$ cat src/rtl/regfile_pkg.sv
// Shared types and default parameters for the multi-port decode-stage register file.
package regfile_pkg;

  localparam int RF_DATA_WIDTH      = 32;
  localparam int RF_ADDRESS_WIDTH   = 5;
  localparam int RF_NUM_READ        = 2;
  localparam int RF_NUM_WRITE       = 1;
  localparam int RF_ZERO_REG        = 1;
  localparam int RF_BYPASS          = 1;
  localparam int RF_CLEAR_PER_CYCLE = 4;

  typedef enum logic {
    RF_CLEAR = 1'b0,
    RF_RUN   = 1'b1
  } rf_state_t;

endpackage

$ cat src/rtl/regfile_clear_fsm.sv
// Post-reset clear sequencer: walks the storage array in fixed-size chunks, then raises ready.
//
// state    | meaning
// RF_CLEAR | zeroing chunk at clr_idx each cycle; ready=0
// RF_RUN   | clear done; normal reads/writes; ready=1
module regfile_clear_fsm
  import regfile_pkg::*;
#(
  parameter int ADDRESS_WIDTH   = RF_ADDRESS_WIDTH,
  parameter int CLEAR_PER_CYCLE = RF_CLEAR_PER_CYCLE
) (
  input  logic                     clk,
  input  logic                     rst,
  output logic                     clr_en,
  output logic [ADDRESS_WIDTH-1:0] clr_base,
  output logic                     ready
);

  localparam int DEPTH = 1 << ADDRESS_WIDTH;
  localparam logic [ADDRESS_WIDTH-1:0] LAST_BASE = ADDRESS_WIDTH'(DEPTH - CLEAR_PER_CYCLE);
  localparam logic [ADDRESS_WIDTH-1:0] STEP      = ADDRESS_WIDTH'(CLEAR_PER_CYCLE);

  rf_state_t                  state;
  rf_state_t                  state_next;
  logic [ADDRESS_WIDTH-1:0]   clr_idx;
  logic [ADDRESS_WIDTH-1:0]   clr_idx_next;

  always_ff @(posedge clk) begin
    if (rst) begin
      state   <= RF_CLEAR;
      clr_idx <= '0;
    end else begin
      state   <= state_next;
      clr_idx <= clr_idx_next;
    end
  end

  // The last chunk holds clr_idx instead of advancing, so it never wraps inside CLEAR.
  always_comb begin
    state_next   = state;
    clr_idx_next = clr_idx;
    case (state)
      RF_CLEAR: begin
        if (clr_idx == LAST_BASE) begin
          state_next = RF_RUN;
        end else begin
          clr_idx_next = clr_idx + STEP;
        end
      end
      RF_RUN: begin
        state_next = RF_RUN;
      end
      default: begin
        state_next   = RF_CLEAR;
        clr_idx_next = '0;
      end
    endcase
  end

  always_comb begin
    clr_en   = 1'b0;
    ready    = 1'b0;
    clr_base = clr_idx;
    case (state)
      RF_CLEAR: clr_en = 1'b1;
      RF_RUN:   ready  = 1'b1;
      default:  clr_en = 1'b0;
    endcase
  end

endmodule

$ cat src/rtl/register_file_mp.sv
// Multi-port register file with hardwired-zero entry, optional write-to-read bypass
// and a chunked post-reset clear that gates both reads and writes until done.
module register_file_mp
  import regfile_pkg::*;
#(
  parameter int DATA_WIDTH      = RF_DATA_WIDTH,
  parameter int ADDRESS_WIDTH   = RF_ADDRESS_WIDTH,
  parameter int NUM_READ        = RF_NUM_READ,
  parameter int NUM_WRITE       = RF_NUM_WRITE,
  parameter int ZERO_REG        = RF_ZERO_REG,
  parameter int BYPASS          = RF_BYPASS,
  parameter int CLEAR_PER_CYCLE = RF_CLEAR_PER_CYCLE
) (
  input  logic                               clk,
  input  logic                               rst,
  input  logic [NUM_READ*ADDRESS_WIDTH-1:0]  ra,
  output logic [NUM_READ*DATA_WIDTH-1:0]     rd,
  input  logic [NUM_WRITE*ADDRESS_WIDTH-1:0] wa,
  input  logic [NUM_WRITE-1:0]               we,
  input  logic [NUM_WRITE*DATA_WIDTH-1:0]    wd,
  output logic                               ready
);

  localparam int DEPTH = 1 << ADDRESS_WIDTH;

  if ((DEPTH % CLEAR_PER_CYCLE) != 0) begin : g_bad_clear
    $error("CLEAR_PER_CYCLE must divide DEPTH");
  end
  if ((NUM_WRITE < 1) || (NUM_WRITE > 2)) begin : g_bad_nwrite
    $error("NUM_WRITE must be 1 or 2");
  end

  logic [DATA_WIDTH-1:0]    mem [DEPTH];
  logic                     clr_en;
  logic [ADDRESS_WIDTH-1:0] clr_base;

  logic [ADDRESS_WIDTH-1:0] wa_p [NUM_WRITE];
  logic [DATA_WIDTH-1:0]    wd_p [NUM_WRITE];

  for (genvar j = 0; j < NUM_WRITE; j++) begin : g_wsplit
    assign wa_p[j] = wa[j*ADDRESS_WIDTH +: ADDRESS_WIDTH];
    assign wd_p[j] = wd[j*DATA_WIDTH +: DATA_WIDTH];
  end

  regfile_clear_fsm #(
    .ADDRESS_WIDTH   (ADDRESS_WIDTH),
    .CLEAR_PER_CYCLE (CLEAR_PER_CYCLE)
  ) u_clear_fsm (
    .clk      (clk),
    .rst      (rst),
    .clr_en   (clr_en),
    .clr_base (clr_base),
    .ready    (ready)
  );

  // Later write ports are assigned last, so the higher index wins on an address clash.
  always_ff @(posedge clk) begin
    if (clr_en) begin
      for (int k = 0; k < CLEAR_PER_CYCLE; k++) begin
        mem[clr_base + ADDRESS_WIDTH'(k)] <= '0;
      end
    end else if (ready) begin
      for (int j = 0; j < NUM_WRITE; j++) begin
        if (we[j] && !((ZERO_REG != 0) && (wa_p[j] == '0))) begin
          mem[wa_p[j]] <= wd_p[j];
        end
      end
    end
  end

  for (genvar i = 0; i < NUM_READ; i++) begin : g_read
    logic [ADDRESS_WIDTH-1:0] ra_i;
    logic [DATA_WIDTH-1:0]    rd_i;

    assign ra_i = ra[i*ADDRESS_WIDTH +: ADDRESS_WIDTH];

    // Checks are applied lowest priority first so later overrides win.
    always_comb begin
      rd_i = mem[ra_i];
      if (BYPASS != 0) begin
        for (int j = 0; j < NUM_WRITE; j++) begin
          if (we[j] && (wa_p[j] == ra_i)) begin
            rd_i = wd_p[j];
          end
        end
      end
      if ((ZERO_REG != 0) && (ra_i == '0)) begin
        rd_i = '0;
      end
      if (!ready) begin
        rd_i = '0;
      end
    end

    assign rd[i*DATA_WIDTH +: DATA_WIDTH] = rd_i;
  end

endmodule

$ cat config.mk
export PLATFORM = ihp-sg13g2
export DESIGN_NAME = register_file_mp
export DESIGN_NICKNAME = d
export VERILOG_FILES = /design/src/rtl/regfile_pkg.sv /design/src/rtl/regfile_clear_fsm.sv /design/src/rtl/register_file_mp.sv
export SDC_FILE = /design/constraint.sdc
export NUM_CORES = 2
export LEC_CHECK = 0
export ABC_AREA = 1
export BUFFER_PORTS_ARGS = -buffer_cell sg13g2_buf_2
export CAP_MARGIN = 30
export CORE_MARGIN = 20
export CORE_UTILIZATION = 40
export CTS_CLUSTER_DIAMETER = 60
export CTS_CLUSTER_SIZE = 5
export DETAILED_ROUTE_END_ITERATION = 6
export GPL_TIMING_DRIVEN = 0
export HOLD_SLACK_MARGIN = 0.1
export SLEW_MARGIN = 25
export SYNTH_ARGS = -nofsm -noshare
export SYNTH_HDL_FRONTEND = slang
export SYNTH_SLANG_ARGS = --single-unit
$ cat constraint.sdc
create_clock -name clk -period 1.51 [get_ports clk]
set_clock_uncertainty 0.2 [all_clocks]
set_input_delay 0.151 -clock clk [delete_from_list [all_inputs] [get_ports clk]]
set_output_delay 0.151 -clock clk [all_outputs]
set_load 0.05 [all_outputs]
==> flow_summary.json <==
{
  "synth_area_sq_um": 129000,
  "clkSlewWorstSetupHoldPaths_ps": 20,
  "firstDrtPassIters": 7,
  "synthTopCellsByArea": "dfrbpq_1 (39%), nand2_1 (12%), nor2_1 (8.2%)",
  "required_ps": 1160,
  "synth_most_common_cell": "nand2_1",
  "wirelength_um": 737000,
  "clock-sinks": 1028,
  "fin_nets": 12600,
  "rsz0062_at_grt": "yes",
  "gp_congestion": 0.786,
  "p_clk_share_pct": 44.8,
  "hold_path.class": "input pin to flip-flop",
  "worst_pin_slew_ps": 707,
  "drc": 72,
  "clock_latency_ps": 480,
  "port-buffer-count": 100,
  "wire_per_inst_um": 58.2,
  "power_frac_seq_pct": 43.5,
  "combPwrFrac_pct": 11.7,
  "rows": 149,
  "n_fill_cell": 18100,
  "setup_ws_ps": -1050,
  "period_minus_slack_ps": 2560,
  "chipWidth_um": 609,
  "post_drt_via_cell_ratio": 7.52,
  "metal3_usage_pct": 37.2,
  "antenna_found_initial": 17,
  "status": "finished with violations",
  "post-route-util_pct": 53.6,
  "netSwitchingPower_mw": 18.6,
  "critPathCaptureType": "primary output",
  "crit_fanout": 8,
  "dp_hpwl_um": 613000,
  "num_vias": 95300,
  "crit_path_frequent_cell": "buf_8",
  "use_metal2_pct": 41.2,
  "yosysWarnings": 1,
  "start_kind": "input pin",
  "grt_pass1_wl_um": 918000,
  "ir_drop_v": 0.0178,
  "p_leak_nw": 10600,
  "drt_iter0_markers": 17000,
  "critPathKind": "input pin to primary output",
  "synth_common_cells": "nand2_1 (2,197), nor2_1 (1,470), dfrbpq_1 (1,028)",
  "arrival_ps": 2210,
  "path_buf_inv": 9,
  "fin_crit_sh_pct": 169,
  "die-area_sq_um": 370000,
  "initial_core_util_pct": 40.4,
  "core-area_sq_um": 320000,
  "cp_slowest_cell": "nand3_1",
  "grt_max_degree": 17,
  "switching_share_pct": 21.6,
  "pin_count": 115,
  "clockBufferDepth": 4,
  "timing.slew.headroom_pct": 71.8,
  "yosys.area.top_type": "dfrbpq_1",
  "grt_util_metal4_pct": 14.5,
  "pre_cts_ws_ps": -2460,
  "synthFlopType": "dfrbpq_1",
  "ys_seq_area_share_pct": 38.9,
  "hold_violations": 0,
  "cpLargestDelayFamily": "simple AND/OR/NAND/NOR gates",
  "maxSlewViolCount": 0,
  "tritoncts": "done",
  "drive_above_1_share_pct": 20.1,
  "post-synth-top-area-fraction_pct": 38.9,
  "die_h_um": 609,
  "ys_ff_latch": 1028,
  "grtUsageTotal_pct": 24.5,
  "cts_max_level": 5,
  "slowest_delay_ps": 490,
  "syn_to_final_growth_pct": 32.7,
  "finalSetupViolCount": 1080,
  "nWellTaps": 0,
  "avgSynthCellArea_sq_um": 12.9,
  "cap_violations": 0,
  "worstPathCellList": "buf_8 -> inv_4 -> buf_8 -> buf_1 -> buf_4 -> buf_8 -> buf_8 -> buf_8 -> nand3_1 -> nand3_1 -> nand3_1 -> nand2_2 -> nand2_2 -> a21oi_2 -> buf_8",
  "synthCells": 10000,
  "p_int_mw": 67.5,
  "grt_overflow": 0,
  "violations": "design-rule violations, max-fanout violations, negative setup slack",
  "grt_most_used_layer": "Metal2",
  "drv_fanout": 6,
  "cts_buffers": 271,
  "cts_root_buf": "buf_16",
  "yosysUniqueCellTypes": 31,
  "grt_pass1_vias": 81800,
  "p_per_area_nw_per_um2": 502,
  "ant_nets": 0,
  "max_freq_mhz": 391
}
==> state kept, by name, summed over array words and instances, names as in the netlist <==
name                  count
mem                    1024
u_clear_fsm.clr_base      3
u_clear_fsm.state         1
==> area by class of cell <==
class                   count  area (sq um)  area share (%)
diodes                     41           223           0.130
inverters                 575          3680            2.14
multi-input cells        7324         62800            36.6
clock inverters            32           200           0.116
tie cells                1028          7460            4.35
clock buffers             290         12700            7.40
plain buffers            1087         17600            10.2
flip-flops and latches   1028         50500            29.4
repair buffers           1269         16600            9.64
==> power by group through the flow <==
stage	sequential (mW)	combinational (mW)	clock [mW]
global route	37.4	9.94	39.3
detailed placement	37.7	8.12	0
CTS	37.4	8.80	38.1
global placement	37.7	7.23	0
floorplan	37.6	4.39	0
finish	37.5	10.1	38.6
==> worst reg2reg max path: stages, from the launching register on <==
cell,delay (ps)
dfrbpq_2,220
nand2_2,70
buf_8,100
inv_8,30
nand2_2,50
buf_8,100
buf_8,80
a21oi_2,80
buf_8,130
buf_16,120
buf_2,210
buf_2,300
nand4_1,390
nand2_1,90
nor2_1,50
==> worst paths after layout <==
check                    start           to  slack (ps)  cells past startpoint
max                      ra[5]       rd[38]       -1050                     15
min                     wd[22]   mem[2][22]           1                      6
max reg2reg  u_clear_fsm.state  mem[19][31]        -830                     14
min reg2reg        mem[28][19]  mem[28][19]          90                      2
==> cell usage in the layout, fill, tap and decap left out <==
| cell | instances |
|---|---|
| buf_4 | 349 |
| nor2b_2 | 4 |
| nand2_2 | 333 |
| dfrbpq_2 | 85 |
| a21oi_2 | 95 |
| inv_4 | 57 |
| nand2_1 | 1932 |
| a22oi_1 | 4 |
| nand3_1 | 796 |
| tiehi | 1028 |
| buf_2 | 622 |
| inv_8 | 6 |
| nor2_2 | 41 |
| nand3b_1 | 1 |
| nand4_1 | 639 |
| dlygate4sd3_1 | 67 |
| a21oi_1 | 753 |
| dfrbpq_1 | 943 |
| buf_1 | 750 |
| inv_2 | 88 |
| buf_8 | 428 |
| antennanp | 41 |
| o21ai_1 | 1016 |
| nand2b_1 | 108 |
| a221oi_1 | 2 |
| nor3_1 | 4 |
| nor2_1 | 1459 |
| buf_16 | 430 |
| xor2_1 | 1 |
| inv_1 | 455 |
| nor2b_1 | 128 |
| nor3_2 | 2 |
| mux2_1 | 5 |
| inv_16 | 1 |
| a21o_1 | 1 |
==> stage by stage <==
| stage | TNS (ps) | total power [mW] | area, sq um | std cells | hold WS [ps] |
|---|---|---|---|---|---|
| 6_report | -645660 | 86.1 | 172000 | 12700 | 1.04 |
| 3_5_place_dp | -1503350 | 45.8 | 147000 | 12100 | 81.0 |
| 5_1_grt | -670480 | 86.7 | 172000 | 12700 | -104 |
| 4_1_cts | -646860 | 84.3 | 167000 | 12600 | -159 |
| 3_3_place_gp | -557770 | 44.9 | 139000 | 11200 | 76.6 |
| 2_1_floorplan | -105180 | 42.0 | 138000 | 11100 | 64.2 |
==> timing repair <==
item                                    in CTS  in global routing
setup buffers                               59                 83
endpoints found under the hold margin      273                 66
pin swaps                                  234                214
endpoints found under the setup margin    1080               1080
hold buffers                                63                  4
gates resized for setup                   1208                597
==> kinds of logic after synthesis <==
| group | share of synthesized area (%) |
|---|---|
| AOI/OAI and AO/OA | 13.1 |
| DFF | 38.9 |
| other | 0.00561 |
| muxes | 0.0701 |
| xor gates and xnor gates | 0.0112 |
| and+or+nand+nor | 34.1 |
| buffers and inverters | 13.7 |
==> routing by layer <==
layer,up-vias,wire length (um)
Metal1,38000,-
Metal2,41800,216000
Metal3,11500,283000
Metal4,4114,163000
Metal5,-,74900
Power figures use the tool's default switching activity.
